File: config.mk
export PLATFORM = ihp-sg13g2
export DESIGN_NAME = switch_frame_capture_flat
export DESIGN_NICKNAME = d
export VERILOG_FILES = /design/src/rtl/switch_frame_capture_if.sv /design/src/rtl/switch_frame_capture.sv /design/src/flat_wrapper.sv
export SDC_FILE = /design/constraint.sdc
export NUM_CORES = 1
export LEC_CHECK = 0
export BUFFER_PORTS_ARGS = -buffer_cell sg13g2_buf_2
export CAP_MARGIN = 0
export CORE_MARGIN = 18
export CORE_UTILIZATION = 30
export DETAILED_ROUTE_END_ITERATION = 10
export HOLD_SLACK_MARGIN = 0.08
export PLACE_DENSITY_LB_ADDON = 0.05
export REMOVE_ABC_BUFFERS = 1
export SETUP_SLACK_MARGIN = 0.2
export SLEW_MARGIN = 30
export SYNTH_ARGS = -nofsm -noshare
export SYNTH_HDL_FRONTEND = slang
export SYNTH_SLANG_ARGS = --single-unit
File: constraint.sdc
create_clock -name clk -period 3.1 [get_ports clk]
set_input_delay 0.62 -clock clk [delete_from_list [all_inputs] [get_ports clk]]
set_output_delay 0.62 -clock clk [all_outputs]
set_load 0.02 [all_outputs]
File: src/rtl/switch_frame_capture_if.sv
// ============================================================================
//  Module      : switch_frame_capture_if
//  Description : Switch/button inputs and captured-frame outputs of
//                switch_frame_capture, with master/slave views.
//  Revision    : 1.0 - initial release
// ============================================================================
`default_nettype none

interface switch_frame_capture_if;
    logic       din;
    logic       shift_btn;
    logic       frame_ack;
    logic       sw1;
    logic       sw2;
    logic       sw3;
    logic       sw4;
    logic       sw5;
    logic       sw6;
    logic       sw7;
    logic       sw8;
    logic       frame_valid;
    logic [3:0] bit_count;
    logic       overrun;

    modport master (
        output din, shift_btn, frame_ack,
        input  sw1, sw2, sw3, sw4, sw5, sw6, sw7, sw8,
        input  frame_valid, bit_count, overrun
    );

    modport slave (
        input  din, shift_btn, frame_ack,
        output sw1, sw2, sw3, sw4, sw5, sw6, sw7, sw8,
        output frame_valid, bit_count, overrun
    );
endinterface

`default_nettype wire

File: src/rtl/switch_frame_capture.sv
// ============================================================================
//  Module      : switch_frame_capture
//  Description : Debounced pushbutton shifts a switch bit into an 8-bit frame;
//                completed frames are presented in parallel with valid/ack.
//  Revision    : 1.0 - initial release
// ============================================================================
`default_nettype none

module switch_frame_capture #(
    parameter int DEBOUNCE_CYCLES = 16
) (
    input  logic                   clk,
    input  logic                   rst,
    switch_frame_capture_if.slave  bus
);

    // Counter value on the edge before it reaches DEBOUNCE_CYCLES-1.
    localparam logic [15:0] c_cnt_penult = 16'(DEBOUNCE_CYCLES - 2);
    localparam logic [15:0] c_cnt_last   = 16'(DEBOUNCE_CYCLES - 1);

    typedef enum logic [1:0] {
        STABLE_LO = 2'd0,
        WAIT_HI   = 2'd1,
        STABLE_HI = 2'd2,
        WAIT_LO   = 2'd3
    } db_state_t;

    logic [1:0]  r_btn_sync;
    logic [1:0]  r_din_sync;
    logic        w_btn;
    logic        w_din;

    db_state_t   r_state;
    db_state_t   w_state_next;
    logic [15:0] r_cnt;
    logic [15:0] w_cnt_next;
    logic        w_shift;

    logic [6:0]  r_partial;
    logic [7:0]  w_assembled;
    logic        w_complete;
    logic [3:0]  r_bit_count;
    logic [7:0]  r_frame;
    logic        r_valid;
    logic        r_overrun;

    always_ff @(posedge clk or posedge rst) begin
        if (rst) begin
            r_btn_sync <= 2'b00;
            r_din_sync <= 2'b00;
        end else begin
            r_btn_sync <= {r_btn_sync[0], bus.shift_btn};
            r_din_sync <= {r_din_sync[0], bus.din};
        end
    end

    assign w_btn = r_btn_sync[1];
    assign w_din = r_din_sync[1];

    always_ff @(posedge clk or posedge rst) begin
        if (rst) begin
            r_state <= STABLE_LO;
            r_cnt   <= 16'd0;
        end else begin
            r_state <= w_state_next;
            r_cnt   <= w_cnt_next;
        end
    end

    always_comb begin
        w_state_next = r_state;
        w_cnt_next   = r_cnt;
        w_shift      = 1'b0;
        case (r_state)
            STABLE_LO: begin
                if (w_btn) begin
                    w_state_next = WAIT_HI;
                    w_cnt_next   = 16'd0;
                end
            end
            WAIT_HI: begin
                if (!w_btn) begin
                    w_state_next = STABLE_LO;
                end else if (r_cnt == c_cnt_penult) begin
                    w_state_next = STABLE_HI;
                    w_cnt_next   = c_cnt_last;
                    w_shift      = 1'b1;
                end else begin
                    w_cnt_next   = r_cnt + 16'd1;
                end
            end
            STABLE_HI: begin
                if (!w_btn) begin
                    w_state_next = WAIT_LO;
                    w_cnt_next   = 16'd0;
                end
            end
            WAIT_LO: begin
                if (w_btn) begin
                    w_state_next = STABLE_HI;
                end else if (r_cnt == c_cnt_penult) begin
                    w_state_next = STABLE_LO;
                    w_cnt_next   = c_cnt_last;
                end else begin
                    w_cnt_next   = r_cnt + 16'd1;
                end
            end
            default: begin
                w_state_next = STABLE_LO;
                w_cnt_next   = 16'd0;
            end
        endcase
    end

    // The eighth bit goes straight into the frame register, so only seven are stored.
    assign w_assembled = {r_partial, w_din};
    assign w_complete  = w_shift && (r_bit_count == 4'd7);

    always_ff @(posedge clk or posedge rst) begin
        if (rst) begin
            r_partial   <= 7'd0;
            r_bit_count <= 4'd0;
            r_frame     <= 8'd0;
            r_valid     <= 1'b0;
            r_overrun   <= 1'b0;
        end else begin
            if (w_shift) begin
                r_partial   <= w_assembled[6:0];
                r_bit_count <= w_complete ? 4'd0 : r_bit_count + 4'd1;
            end
            if (w_complete) begin
                r_frame <= w_assembled;
                r_valid <= 1'b1;
                if (r_valid && !bus.frame_ack) begin
                    r_overrun <= 1'b1;
                end
            end else if (bus.frame_ack) begin
                r_valid <= 1'b0;
            end
        end
    end

    assign bus.sw1         = r_frame[0];
    assign bus.sw2         = r_frame[1];
    assign bus.sw3         = r_frame[2];
    assign bus.sw4         = r_frame[3];
    assign bus.sw5         = r_frame[4];
    assign bus.sw6         = r_frame[5];
    assign bus.sw7         = r_frame[6];
    assign bus.sw8         = r_frame[7];
    assign bus.frame_valid = r_valid;
    assign bus.bit_count   = r_bit_count;
    assign bus.overrun     = r_overrun;

endmodule

`default_nettype wire

File: src/flat_wrapper.sv
// flat-port wrapper written by rule: the top's interface ports become plain ports
module switch_frame_capture_flat 
#(
    parameter int DEBOUNCE_CYCLES = 16
)
  (clk, rst, bus_din, bus_shift_btn, bus_frame_ack, bus_sw1, bus_sw2, bus_sw3, bus_sw4, bus_sw5, bus_sw6, bus_sw7, bus_sw8, bus_frame_valid, bus_bit_count, bus_overrun);
  switch_frame_capture_if bus_i ();
  input  logic clk;
  input  logic rst;
  input wire logic [$bits(bus_i.din)-1:0] bus_din;
  input wire logic [$bits(bus_i.shift_btn)-1:0] bus_shift_btn;
  input wire logic [$bits(bus_i.frame_ack)-1:0] bus_frame_ack;
  output wire logic [$bits(bus_i.sw1)-1:0] bus_sw1;
  output wire logic [$bits(bus_i.sw2)-1:0] bus_sw2;
  output wire logic [$bits(bus_i.sw3)-1:0] bus_sw3;
  output wire logic [$bits(bus_i.sw4)-1:0] bus_sw4;
  output wire logic [$bits(bus_i.sw5)-1:0] bus_sw5;
  output wire logic [$bits(bus_i.sw6)-1:0] bus_sw6;
  output wire logic [$bits(bus_i.sw7)-1:0] bus_sw7;
  output wire logic [$bits(bus_i.sw8)-1:0] bus_sw8;
  output wire logic [$bits(bus_i.frame_valid)-1:0] bus_frame_valid;
  output wire logic [$bits(bus_i.bit_count)-1:0] bus_bit_count;
  output wire logic [$bits(bus_i.overrun)-1:0] bus_overrun;
  assign bus_i.din = bus_din;
  assign bus_i.shift_btn = bus_shift_btn;
  assign bus_i.frame_ack = bus_frame_ack;
  assign bus_sw1 = bus_i.sw1;
  assign bus_sw2 = bus_i.sw2;
  assign bus_sw3 = bus_i.sw3;
  assign bus_sw4 = bus_i.sw4;
  assign bus_sw5 = bus_i.sw5;
  assign bus_sw6 = bus_i.sw6;
  assign bus_sw7 = bus_i.sw7;
  assign bus_sw8 = bus_i.sw8;
  assign bus_frame_valid = bus_i.frame_valid;
  assign bus_bit_count = bus_i.bit_count;
  assign bus_overrun = bus_i.overrun;
  switch_frame_capture #(.DEBOUNCE_CYCLES(DEBOUNCE_CYCLES)) u_core (.clk(clk), .rst(rst), .bus(bus_i));
endmodule
File: ihp-sg13g2_excerpts/config.mk
# From ihp-sg13g2/config.mk (excerpt)
# A value set with ?= is a default, which the design's own settings replace.
export DONT_USE_CELLS += \
sg13g2_lgcp_1 \
sg13g2_sighold \
sg13g2_slgcp_1 \
sg13g2_dfrbp_2
export IO_PLACER_V ?= Metal2
export IO_PLACER_H ?= Metal3
export CORE_MARGIN ?= 17.5
export PLACE_DENSITY ?= 0.65
export MIN_ROUTING_LAYER    ?= Metal2
export MAX_ROUTING_LAYER    ?= Metal5
File: ihp-sg13g2_excerpts/tech.lef
# From ihp-sg13g2/lef/sg13g2_tech.lef (excerpt)
LAYER Metal1
  TYPE ROUTING ;
  DIRECTION HORIZONTAL ;
  PITCH 0.42 ;
  WIDTH 0.16 ;
END Metal1
LAYER Metal2
  TYPE ROUTING ;
  DIRECTION VERTICAL ;
  PITCH 0.48 ;
  WIDTH 0.20 ;
END Metal2
LAYER Metal3
  TYPE ROUTING ;
  DIRECTION HORIZONTAL ;
  PITCH 0.42 ;
  WIDTH 0.20 ;
END Metal3
LAYER Metal4
  TYPE ROUTING ;
  DIRECTION VERTICAL ;
  PITCH 0.48 ;
  WIDTH 0.20 ;
END Metal4
LAYER Metal5
  TYPE ROUTING ;
  DIRECTION HORIZONTAL ;
  PITCH 0.42 ;
  WIDTH 0.20 ;
END Metal5
# From ihp-sg13g2/lef/sg13g2_stdcell.lef (excerpt)
SITE CoreSite
  CLASS CORE ;
  SIZE 0.48 BY 3.78 ;
END CoreSite
File: ihp-sg13g2_excerpts/setRC.tcl
# From ihp-sg13g2/setRC.tcl (excerpt)
# Resistance in kohm and capacitance in pF, per um of wire. Final timing uses extracted values instead.
set_layer_rc -layer Metal2 -resistance 2.53519E-03 -capacitance 1.69121E-04
set_layer_rc -layer Metal3 -resistance 1.54329E-03 -capacitance 1.82832E-04
set_layer_rc -layer Metal4 -resistance 6.31424E-04 -capacitance 1.66454E-04
set_layer_rc -layer Metal5 -resistance 6.84051E-04 -capacitance 8.57431E-05
set_wire_rc -signal -resistance 2.07259E-03 -capacitance 1.73072E-04
set_wire_rc -clock -resistance 2.48603E-03 -capacitance 1.44812E-04
File: ihp-sg13g2_excerpts/cells.lib
/* Excerpt of the cell library that the flow read, with its values unchanged. Cells: for some kinds
   of gate, the type with the most instances after synthesis of run 1. It also covers part of the
   worst setup path after synthesis of run 1. Delay tables are given for some arcs of that path, cut
   to the rows and columns near its slews and loads. Of an arc's conditions, only those that set its
   delay on the path are kept. Other cells, attributes and tables are omitted. */
/* ihp-sg13g2/lib/sg13g2_stdcell_typ_1p20V_25C.lib */
library (sg13g2_stdcell_typ_1p20V_25C) {
  delay_model : table_lookup;
  capacitive_load_unit (1,pf);
  leakage_power_unit : "1pW";
  time_unit : "1ns";
  voltage_unit : "1V";
  input_threshold_pct_fall : 50;
  input_threshold_pct_rise : 50;
  nom_temperature : 25;
  nom_voltage : 1.2;
  output_threshold_pct_fall : 50;
  output_threshold_pct_rise : 50;
  slew_lower_threshold_pct_fall : 20;
  slew_lower_threshold_pct_rise : 20;
  slew_upper_threshold_pct_fall : 80;
  slew_upper_threshold_pct_rise : 80;
  operating_conditions (sg13g2_stdcell_typ_1p20V_25C) {
    process : 1;
    temperature : 25;
    voltage : 1.2;
  }
  lu_table_template (TIMING_DELAY_7x7ds1) {
    variable_1 : input_net_transition;
    variable_2 : total_output_net_capacitance;
  }
  cell (sg13g2_buf_4) {
    area : 14.5152;
    pin (X) {
      direction : "output";
      function : "A";
      timing () {
        related_pin : "A";
        timing_sense : positive_unate;
        timing_type : combinational;
        cell_fall (TIMING_DELAY_7x7ds1) {
          index_1 ("0.0186, 0.0966");
          index_2 ("0.001, 0.0936");
          values ( \
            "0.0624446, 0.126646", \
            "0.0998451, 0.165055" \
          );
        }
      }
    }
    pin (A) {
      direction : "input";
      capacitance : 0.00370215;
    }
  }
  cell (sg13g2_dfrbpq_1) {
    area : 48.9888;
    cell_leakage_power : 510.516;
    pin (Q) {
      direction : "output";
      function : "IQ";
      timing () {
        related_pin : "CLK";
        timing_sense : non_unate;
        timing_type : rising_edge;
        cell_rise (TIMING_DELAY_7x7ds1) {
          index_1 ("0.0186, 0.0966");
          index_2 ("0.001, 0.0234");
          values ( \
            "0.156312, 0.221556", \
            "0.193883, 0.259702" \
          );
        }
      }
    }
    pin (CLK) {
      direction : "input";
      capacitance : 0.00276968;
    }
    pin (D) {
      direction : "input";
      capacitance : 0.00141962;
    }
    pin (RESET_B) {
      direction : "input";
      capacitance : 0.00508666;
    }
    ff (IQ,IQN) {
      clear : "RESET_B'";
      clocked_on : "CLK";
      next_state : "D";
    }
  }
  cell (sg13g2_mux2_1) {
    area : 18.144;
    cell_leakage_power : 246.339;
    pin (X) {
      direction : "output";
      function : "(!S*A0)+(S*A1)";
      timing () {
        related_pin : "S";
        timing_sense : negative_unate;
        timing_type : combinational;
        when : "(A0 * !A1)";
        cell_fall (TIMING_DELAY_7x7ds1) {
          index_1 ("0.0186, 0.0966, 0.174");
          index_2 ("0.001, 0.0234");
          values ( \
            "0.138607, 0.204684", \
            "0.171992, 0.237997", \
            "0.193266, 0.259153" \
          );
        }
      }
    }
    pin (A0) {
      direction : "input";
      capacitance : 0.00278055;
    }
    pin (A1) {
      direction : "input";
      capacitance : 0.00288461;
    }
    pin (S) {
      direction : "input";
      capacitance : 0.00505031;
    }
  }
  cell (sg13g2_nand3_1) {
    area : 9.072;
    cell_leakage_power : 87.1848;
    pin (Y) {
      direction : "output";
      function : "!(A*B*C)";
      timing () {
        related_pin : "B";
        timing_sense : negative_unate;
        timing_type : combinational;
        cell_fall (TIMING_DELAY_7x7ds1) {
          index_1 ("0.174, 0.3294");
          index_2 ("0.001, 0.0234");
          values ( \
            "0.0964369, 0.254611", \
            "0.119542, 0.308527" \
          );
        }
      }
    }
    pin (A) {
      direction : "input";
      capacitance : 0.00287977;
    }
    pin (B) {
      direction : "input";
      capacitance : 0.00300949;
    }
    pin (C) {
      direction : "input";
      capacitance : 0.00297917;
    }
  }
  cell (sg13g2_nor4_1) {
    area : 10.8864;
    pin (Y) {
      direction : "output";
      function : "!(A+B+C+D)";
      timing () {
        related_pin : "A";
        timing_sense : negative_unate;
        timing_type : combinational;
        cell_rise (TIMING_DELAY_7x7ds1) {
          index_1 ("0.0186, 0.0966");
          index_2 ("0.001, 0.0234, 0.039");
          values ( \
            "0.11587, 0.382602, 0.56597", \
            "0.141161, 0.408673, 0.592505" \
          );
        }
      }
    }
    pin (A) {
      direction : "input";
      capacitance : 0.00298675;
    }
    pin (B) {
      direction : "input";
      capacitance : 0.003003;
    }
    pin (C) {
      direction : "input";
      capacitance : 0.00297233;
    }
    pin (D) {
      direction : "input";
      capacitance : 0.00283259;
    }
  }
  cell (sg13g2_xor2_1) {
    area : 14.5152;
    pin (X) {
      direction : "output";
      function : "(A^B)";
      timing () {
        related_pin : "A";
        timing_sense : positive_unate;
        timing_type : combinational;
        when : "!B";
        cell_rise (TIMING_DELAY_7x7ds1) {
          index_1 ("0.0186, 0.0966");
          index_2 ("0.001, 0.0234");
          values ( \
            "0.0718354, 0.20564", \
            "0.108702, 0.241829" \
          );
        }
      }
    }
    pin (A) {
      direction : "input";
      capacitance : 0.00574527;
    }
    pin (B) {
      direction : "input";
      capacitance : 0.00513561;
    }
  }
}
; Cells and area after synthesis of run 1, for the excerpt's cell types
[synth_cell_usage]
columns = lib_cell, count, area_um2
row1 = dfrbpq_1, 43, 2106.5
row2 = mux2_1, 19, 344.7
row3 = nand3_1, 10, 90.7
row4 = xor2_1, 4, 58.1
row5 = nor4_1, 4, 43.5
row6 = buf_4, 2, 29.0
row7 = other types (23), 90, 892.6
row8 = total, 172, 3565.3

; Cell delays on the worst setup path before layout of run 1
; Ideal clock, no wire load.
[synth_path_start]
kind = register -> register
launch_clock_arrival_ns = 0.0000
[synth_path_arcs]
columns = lib_cell, arc, edges, input_slew_ns, fanout, load_cap_pF, arc_delay_ns, out_arrival_ns
row1 = dfrbpq_1, CLK to Q, rise to rise, 0.0000, 5, 0.0195, 0.2011, 0.2011
row2 = xor2_1, A to X, rise to rise, 0.0881, 6, 0.0182, 0.2068, 0.4079
row3 = nand3_1, B to Y, rise to fall, 0.1781, 1, 0.0036, 0.1151, 0.5230
row4 = buf_4, A to X, fall to fall, 0.0736, 7, 0.0218, 0.1034, 0.6264
row5 = nor4_1, A to Y, fall to rise, 0.0332, 1, 0.0051, 0.1694, 0.7959
row6 = mux2_1, S to X, rise to fall, 0.1575, 1, 0.0014, 0.1900, 0.9858
[synth_capture]
arrival_time_ns = 0.9858
required_ns = 2.9783
setup_slack_ns = 1.9924

==> flow_summary.ini, run 1 <==
[status]
status = complete, no violations

[clocking]
insertion_delay_ns = 0.22
root_buffer = buf_4
cts_buffers = 9
cts.path.max_buffers = 2
cts_setup_buffers = 0
cts_sinks = 43
ctsHoldBuffers = 0
cts-resized-gates = 0
htreeDepth = 3
cts_tree = done
clk_pin_slew_ns = 0.04

[power]
power_w = 0.00105
p_leak_nw = 487
powerDensity_nw_per_um2 = 269
ir_worst_vdd_mv = 2.59

[synth]
seq_area_frac_synth = 0.591
synthSimpleGateAreaFrac = 0.189
yosysWarningCount = 1
synth-xor-area-share = 0.0366
synth_comb_area_leader = simple AND/OR/NAND/NOR gates
ys_types = 29
syn_area_um2 = 3570
synth-compound-area-share = 0.0494
synthFlopType = dfrbpq_1
syn_inst = 172
synthMuxAreaShare = 0.102
syn_avg_cell_area_um2 = 20.7
synth_seq_cells = 43

[die]
die-height_um = 145
core_um2 = 11500
die_area_um2 = 21000
io_pins = 19
die_width_um = 145
start_util = 0.311
placementRows = 28
n_tap_cell = 0

[grt]
groute.usage.overall = 0.0399
grt_pass1_wl_um = 9480
gr-total-overflow = 0
antenna_found_initial = 0
grt_max_degree = 9
grt_pass1_vias = 1487

[critical_path]
worst-path-max-fanout = 8
r2r_cells = 5
required_ns = 3.21
start_kind = flip-flop
critPathArrivalTime_ns = 1.55
reg2reg_from = u_core.r_cnt[5]
ff2ff_setup_slack_ns = 1.66
worstReg2RegEnd = u_core.r_partial[2]
critPathKind = reg2reg
cp-startpoint = u_core.r_cnt[5]
end_kind = flip-flop

[drt]
dr.pass1.iters = 4
routed-via-count = 1351
drtIter0Drc = 90
drt.antenna.violating_nets = 0
wire_per_inst_um = 26.8
drt_wl_total_um = 5630
via_per_inst = 6.43
remaining_drc_errors = 0

[timing]
slew_headroom = 0.877
rsz0062_at_grt = no
fin_ws_ns = 1.66
period_share = 0.464
setup_tns_ns = 0
slew_viol_final = 0
fanout_violations = 0
max_freq_mhz = 696
layout_min_cycle_time_ns = 1.44
setup_viol = 0
finalClockSkew_ns = 0.00259
tightestPinTransition_ns = 0.308
final_hold_viol_count = 0

[final_layout]
nFillCells = 745
drive_gt1_frac = 0.157
final_nets = 212
final_area_um2 = 3900
synthToLayoutAreaGrowth_pct = 9.26
antenna-diode-count = 0

[hold_path]
holdCritPathClass = reg2reg
min_to = u_core.r_din_sync[1]
worstHoldPathCells = 0
hold_path.startpoint = u_core.r_din_sync[0]

[place]
dp_hpwl_um = 4110
gp_congestion = 0.475
dpl-instance-area_um2 = 3740
io_buffers = 18
place_ws_ns = 1.48

[flow_run]
max_cap_violations = 0
==> cell type report <==
cell class	instances	area, um2	area share
sequential	43	2110	0.541
multi-input combinational	116	1340	0.345
timing repair buffer	29	243	0.0624
clock buffer	9	131	0.0335
inverter	8	43.5	0.0112
clock inverter	5	27.2	0.00699
==> Yosys cell counts (2+ instances only) <==
master | n | share of area
inv_1 | 8 | 0.012
nor4_2 | 2 | 0.012
buf_4 | 2 | 0.0081
nand2b_1 | 7 | 0.018
and2_1 | 3 | 0.0076
a21oi_1 | 7 | 0.018
or2_1 | 2 | 0.0051
nand3_1 | 10 | 0.025
nor2_1 | 9 | 0.018
and4_1 | 2 | 0.0081
nor2b_1 | 5 | 0.013
a21o_1 | 3 | 0.011
o21ai_1 | 7 | 0.018
nor4_1 | 4 | 0.012
nand4_1 | 6 | 0.018
nand2_1 | 10 | 0.020
xor2_1 | 4 | 0.016
nor3_1 | 4 | 0.010
buf_2 | 2 | 0.0051
or3_2 | 2 | 0.0081
mux2_1 | 19 | 0.097
dfrbpq_1 | 43 | 0.59
xnor2_1 | 5 | 0.020
==> cell usage in the layout, fill, tap and decap left out, types with 2 or more instances in the layout <==
| master | instances |
|---|---|
| or2_1 | 2 |
| inv_1 | 13 |
| nor2_1 | 9 |
| buf_2 | 18 |
| nor4_2 | 2 |
| dfrbpq_1 | 43 |
| nor3_1 | 4 |
| nand2b_1 | 7 |
| mux2_1 | 19 |
| and4_1 | 2 |
| a21oi_1 | 7 |
| nand2_1 | 10 |
| xor2_1 | 4 |
| or3_2 | 2 |
| and2_1 | 3 |
| xnor2_1 | 5 |
| buf_1 | 11 |
| a21o_1 | 3 |
| o21ai_1 | 7 |
| buf_4 | 9 |
| nor4_1 | 4 |
| nand3_1 | 10 |
| nor2b_1 | 5 |
| nand4_1 | 6 |
==> state kept, by name, summed over array words and instances (netlist names), 2 cells and up <==
signal and flops:
u_core.bus.bit_count 4, u_core.r_btn_sync 2, u_core.r_cnt 16, u_core.r_din_sync 2
u_core.r_frame 8, u_core.r_partial 7, u_core.r_state 2
==> metal layers <==
| layer | GRT usage | vias to the layer above | wire length, um |
|---|---|---|---|
| Metal5 | 0 | - | 0 |
| Metal4 | 0 | 0 | 90 |
| Metal3 | 0.0657 | 17 | 2640 |
| Metal2 | 0.0979 | 621 | 2900 |
| Metal1 | - | 713 | - |
==> power breakdown <==
group	switching [W]	internal [W]
sequential	0.0000108	0.000760
combinational	0.0000241	0.0000129
clock	0.000126	0.000112
total	0.000161	0.000885
==> worst max-delay path, cell delays in order (launching register included) <==
cell and delay, ns:
dfrbpq_1 0.23, or2_1 0.13, nor4_2 0.25, and4_1 0.25, buf_1 0.25, mux2_1 0.21
==> worst max-delay path by stage <==
stage	end	slack, ns	depth (start not counted)
6_report	u_core.r_partial[2]	1.66	5
5_1_grt	u_core.r_partial[4]	1.50	5
4_1_cts	u_core.r_partial[2]	1.64	5
3_5_place_dp	u_core.r_btn_sync[0]	1.48	5
3_3_place_gp	u_core.r_btn_sync[0]	1.52	5
2_1_floorplan	u_core.bus.bit_count[0]	1.52	1
==> cell families (layout without fill, tap and decap cells) <==
family	Yosys count	after routing
AO/OA/AOI/OAI	18	18
XOR/XNOR	9	9
buffers and inverters	13	51
flip-flops	43	43
multiplexers	20	20
AND/OR/NAND/NOR	69	69
==> through the flow <==
step                      instances  hold WS, ns   util
after floorplan                 167        0.184      -
after global placement          196        0.191  0.326
after detailed placement        196        0.184  0.326
after CTS                       210        0.204  0.339
after global routing            210        0.208  0.339
final                           210        0.200  0.339
(Power assumes the default switching activity.)
==> inputs of run 2 (changes only) <==
==> constraint.sdc (replaced) <==
create_clock -name clk -period 1.5 [get_ports clk]
set_input_delay 0.3 -clock clk [delete_from_list [all_inputs] [get_ports clk]]
set_output_delay 0.3 -clock clk [all_outputs]
set_load 0.02 [all_outputs]
==> flow_summary.ini, run 2 (synthesis gave the netlist of run 1 again) <==
[status]
status = complete, no violations

[critical_path]
worst-path-max-fanout = 8
start_kind = flip-flop
crit_chain = or4_1, nor3_2, and4_2, buf_8, mux2_1
required_ns = 1.62
critical_path.slowest_cell = and4_2
critPathTopFamily = simple AND/OR/NAND/NOR gates
worst-path-buf-inv = 1
critPathKind = reg2reg
critPathArrivalTime_ns = 1.35
max_stage_delay_ns = 0.26
end_kind = flip-flop

[final_layout]
nFillCells = 745
top_register = u_core.r_cnt
final_nets = 229
final_common_cell = dfrbpq_1
synthToLayoutAreaGrowth_pct = 14.4
largest_register_ffs = 16
multi_input_area_um2 = 1360
antenna-diode-count = 0
regArea_um2 = 2110
fin_util = 0.355
drive_gt1_frac = 0.181
final_area_um2 = 4080
layout_common_cells = 43 x dfrbpq_1, 22 x buf_1, 21 x buf_2, 19 x mux2_1, 13 x inv_1
reg_top3 = u_core.r_cnt x16, u_core.r_frame x8, u_core.r_partial x7

[place]
dp_hpwl_um = 4310
io_buffers = 18
place_ws_ns = 0.169
dpl-instance-area_um2 = 3850
gp_congestion = 0.482

[drt]
metal3_length_um = 2810
drt_wl_total_um = 5890
wl_metal2_um = 3010
drtIter0Drc = 88
dr.pass1.iters = 4
routed-via-count = 1409
wire_per_inst_um = 26.0
remaining_drc_errors = 0
via_per_inst = 6.21
wl_metal4_um = 68
drt.antenna.violating_nets = 0

[timing]
tightestPinTransition_ns = 0.245
layout_min_cycle_time_ns = 1.24
max_freq_mhz = 808
setup_tns_ns = 0
setup_viol = 0
hold_ws_ns = 0.155
finalClockSkew_ns = 0.00313
fanout_violations = 0
period_share = 0.825
rsz0062_at_grt = no
slew_viol_final = 0
final_hold_viol_count = 0
slew_headroom = 0.902
fin_ws_ns = 0.263

[clocking]
htreeDepth = 3
insertion_delay_ns = 0.23
cts.path.max_buffers = 2
cts_tree = done
cts_buffers = 9
cts_sinks = 43
root_buffer = buf_4
clk_pin_slew_ns = 0.04

[die]
die-height_um = 145
n_tap_cell = 0
io_pins = 19
placementRows = 28
die_width_um = 145
start_util = 0.311
core_um2 = 11500
die_area_um2 = 21000

[power]
ir_worst_vdd_mv = 4.05
powerDensity_nw_per_um2 = 533
p_leak_nw = 478

[grt]
gr-usage-metal2 = 0.100
grt_pass1_vias = 1486
grt.busiest_layer = Metal2
grt_pass1_wl_um = 9550
grt.metal4_usage = 0
groute.usage.overall = 0.0412
metal3_usage = 0.0682
antenna_found_initial = 0
gr-total-overflow = 0
grt_max_degree = 9

[flow_run]
max_cap_violations = 0

[hold_path]
holdCritPathClass = in2reg
## run 2: through the flow
step	cells	total power (W)
after floorplan	167	0.00166
after global routing	227	0.00225
final	227	0.00217
after global placement	206	0.00170
after CTS	220	0.00219
after detailed placement	206	0.00170
## run 2: cell type report
class / count / share of cell area
sequential: 43 / 0.517
clock inverter: 5 / 0.00668
multi-input combinational: 116 / 0.333
timing repair buffer: 46 / 0.101
inverter: 8 / 0.0107
clock buffer: 9 / 0.0320
## run 2: worst register-to-register path: stages (launching register included)
cell and delay (ns):
dfrbpq_1 0.22, or4_1 0.23, nor3_2 0.15, and4_2 0.26, buf_8 0.11, mux2_1 0.16
## run 2: per-layer routing
metal   vias up  share of wire
Metal5        -              0
Metal4        0          0.012
Metal3       18           0.48
Metal2      643           0.51
Metal1      748              -
## run 2: worst paths after layout
path | start | endpoint | slack (ns) | cells past startpoint
worst min-delay path | bus_din | u_core.r_din_sync[0] | 0.15 | 1
worst max register to register | u_core.r_cnt[13] | u_core.r_partial[1] | 0.26 | 5
worst min register to register | u_core.r_din_sync[0] | u_core.r_din_sync[1] | 0.20 | 0
worst max-delay path | u_core.r_cnt[13] | u_core.r_partial[1] | 0.26 | 5
max in group asynchronous | rst | u_core.r_partial[4] | 0.77 | 3
min in group asynchronous | rst | u_core.r_frame[3] | 0.44 | 2
## run 2: what timing repair did
item                                    in CTS  in global routing
gates resized for setup                      1                  3
pin swaps                                    0                  3
endpoints found under the setup margin       8                 17
setup buffers                                0                  7
hold buffers                                 0                  0
## run 2: power breakdown
group	switching (W)	total (W)	internal [W]
combinational	0.0000545	0.0000879	0.0000334
sequential	0.0000212	0.00159	0.00157
clock	0.000260	0.000491	0.000230
total	0.000336	0.00217	0.00184
==> inputs of run 3 (changes only) <==
==> constraint.sdc (replaced) <==
create_clock -name clk -period 1 [get_ports clk]
set_input_delay 0.2 -clock clk [delete_from_list [all_inputs] [get_ports clk]]
set_output_delay 0.2 -clock clk [all_outputs]
set_load 0.02 [all_outputs]
==> flow_summary.ini, run 3 (synthesis gave the netlist of run 1 again) <==
[timing]
setup_tns_ns = -2.56
slew_headroom = 0.925
setup_viol = 32
final_hold_viol_count = 0
rsz0062_at_grt = yes
fanout_violations = 0
slew_viol_final = 0
tightestPinTransition_ns = 0.189
period_share = 1.13
finalClockSkew_ns = 0.00473
max_freq_mhz = 888
layout_min_cycle_time_ns = 1.13
hold_ws_ns = 0.189
fin_ws_ns = -0.126

[final_layout]
antenna-diode-count = 0
reg_top3 = u_core.r_cnt x16, u_core.r_frame x8, u_core.r_partial x7
final_nets = 283
synthToLayoutAreaGrowth_pct = 36.1
layout_common_cells = 48 x buf_1, 34 x buf_2, 33 x dfrbpq_1, 19 x mux2_1, 13 x inv_1
final_common_cell = buf_1
regArea_um2 = 2120
drive_gt1_frac = 0.306
nFillCells = 705
top_register = u_core.r_cnt
multi_input_area_um2 = 1420
fin_util = 0.423
largest_register_ffs = 16

[hold_path]
worstHoldPathCells = 3
hold_path.startpoint = bus_frame_ack
min_to = u_core.bus.frame_valid
holdCritPathClass = in2reg

[critical_path]
start_kind = flip-flop
critical_path.slowest_cell = and4_1
critPathTopFamily = simple AND/OR/NAND/NOR gates
crit_chain = or2_1, nor4_2, buf_2, and4_1, buf_8, mux2_1
end_kind = flip-flop
worst-path-buf-inv = 2
reg2reg_from = u_core.r_cnt[8]
ff2ff_setup_slack_ns = -0.13
worst-path-max-fanout = 8
required_ns = 1.11
worstReg2RegEnd = u_core.r_partial[6]
max_stage_delay_ns = 0.19
cp.depth = 6
r2r_cells = 6
critPathArrivalTime_ns = 1.24
critPathKind = reg2reg

[place]
dp_hpwl_um = 4680
io_buffers = 18
place_ws_ns = -0.135
gp_congestion = 0.476

[die]
io_pins = 19
die-height_um = 145
placementRows = 28
core_um2 = 11500
start_util = 0.311
n_tap_cell = 0
die_area_um2 = 21000
die_width_um = 145

[grt]
antenna_found_initial = 0
groute.usage.overall = 0.0445
grt_pass1_vias = 1710
grt_max_degree = 9
gr-total-overflow = 0
grt_pass1_wl_um = 10600

[clocking]
root_buffer = buf_4
htreeDepth = 3
cts.path.max_buffers = 2
cts_tree = done
cts_buffers = 9
cts_sinks = 43
clk_pin_slew_ns = 0.05
insertion_delay_ns = 0.23

[power]
p_leak_nw = 443
p_seq_frac = 0.711
ir_worst_vdd_mv = 8.04
p_int_w = 0.00281
p_comb_frac = 0.063
p_sw_frac = 0.162
p_switching_w = 0.000542
powerDensity_nw_per_um2 = 690
p_clk_frac = 0.226

[drt]
drtIter0Drc = 85
via_per_inst = 5.63
dr.pass1.iters = 4
routed-via-count = 1581
drt_wl_total_um = 6400
wire_per_inst_um = 22.8
remaining_drc_errors = 0
drt.antenna.violating_nets = 0

[flow_run]
max_cap_violations = 0

[status]
failed_checks = setup timing
status = finished with violations
[run 3: changes by cell type in the layout (fill, tap and decap cells not counted), moves of 3 or more]
cell	previous run	this run
a21oi_1	7	3
a21oi_2	0	4
buf_1	22	48
buf_16	0	3
buf_2	21	34
buf_8	2	10
dfrbpq_1	43	33
dfrbpq_2	0	10
[run 3: cell type report]
| class | count | share of cell area |
|---|---|---|
| flip-flops and latches | 43 | 0.438 |
| multi-input cells | 116 | 0.293 |
| repair buffers | 100 | 0.228 |
| clock buffers | 9 | 0.0269 |
| inverters | 8 | 0.00898 |
| clock inverters | 5 | 0.00561 |
[run 3: how the worst max path moves through the flow]
stage | to | slack [ns] | startpoint
after CTS | u_core.r_partial[0] | -0.15 | u_core.r_cnt[7]
after global routing | u_core.r_frame[3] | -0.20 | u_core.r_cnt[8]
after floorplan | u_core.r_frame[0] | -0.33 | u_core.r_cnt[0]
after global placement | u_core.r_cnt[14] | -0.14 | u_core.r_cnt[0]
after detailed placement | u_core.r_partial[0] | -0.13 | u_core.r_cnt[0]
final | u_core.r_partial[6] | -0.13 | u_core.r_cnt[8]
[run 3: power by group through the flow]
stage	combinational (W)	sequential [W]	clock (W)
2_1_floorplan	0.0000775	0.00241	0
3_3_place_gp	0.000176	0.00241	0
3_5_place_dp	0.000178	0.00241	0
4_1_cts	0.000201	0.00238	0.000790
5_1_grt	0.000234	0.00238	0.000862
6_report	0.000211	0.00238	0.000755
[run 3: worst reg2reg max path: cells and delay by family (launching register included)]
family,cells,stage delay [ns]
buffers and inverters,2,0.23
multiplexers,1,0.16
flip-flops,1,0.18
AND/OR/NAND/NOR,3,0.44
[run 3: per-stage QoR]
| stage | cell area (um2) | power (W) | cells |
|---|---|---|---|
| 6_report | 4850 | 0.00335 | 281 |
| 5_1_grt | 4850 | 0.00348 | 281 |
| 4_1_cts | 4660 | 0.00337 | 278 |
| 3_5_place_dp | 4190 | 0.00258 | 249 |
| 3_3_place_gp | 4190 | 0.00258 | 249 |
| 2_1_floorplan | 3490 | 0.00249 | 167 |
[run 3: repair_timing]
| item | CTS | global route |
|---|---|---|
| setup buffers | 13 | 3 |
| setup endpoints to repair | 43 | 43 |
| pin swaps | 20 | 17 |
| endpoints found under the hold margin | 2 | 0 |
| gates resized for setup | 31 | 24 |
| hold buffers | 2 | 0 |
[run 3: layer usage]
layer,global-route usage,up-vias,wire length (um)
Metal1,-,855,-
Metal2,0.113,696,3350
Metal3,0.0706,30,2920
Metal4,0,0,125
Metal5,0,-,0
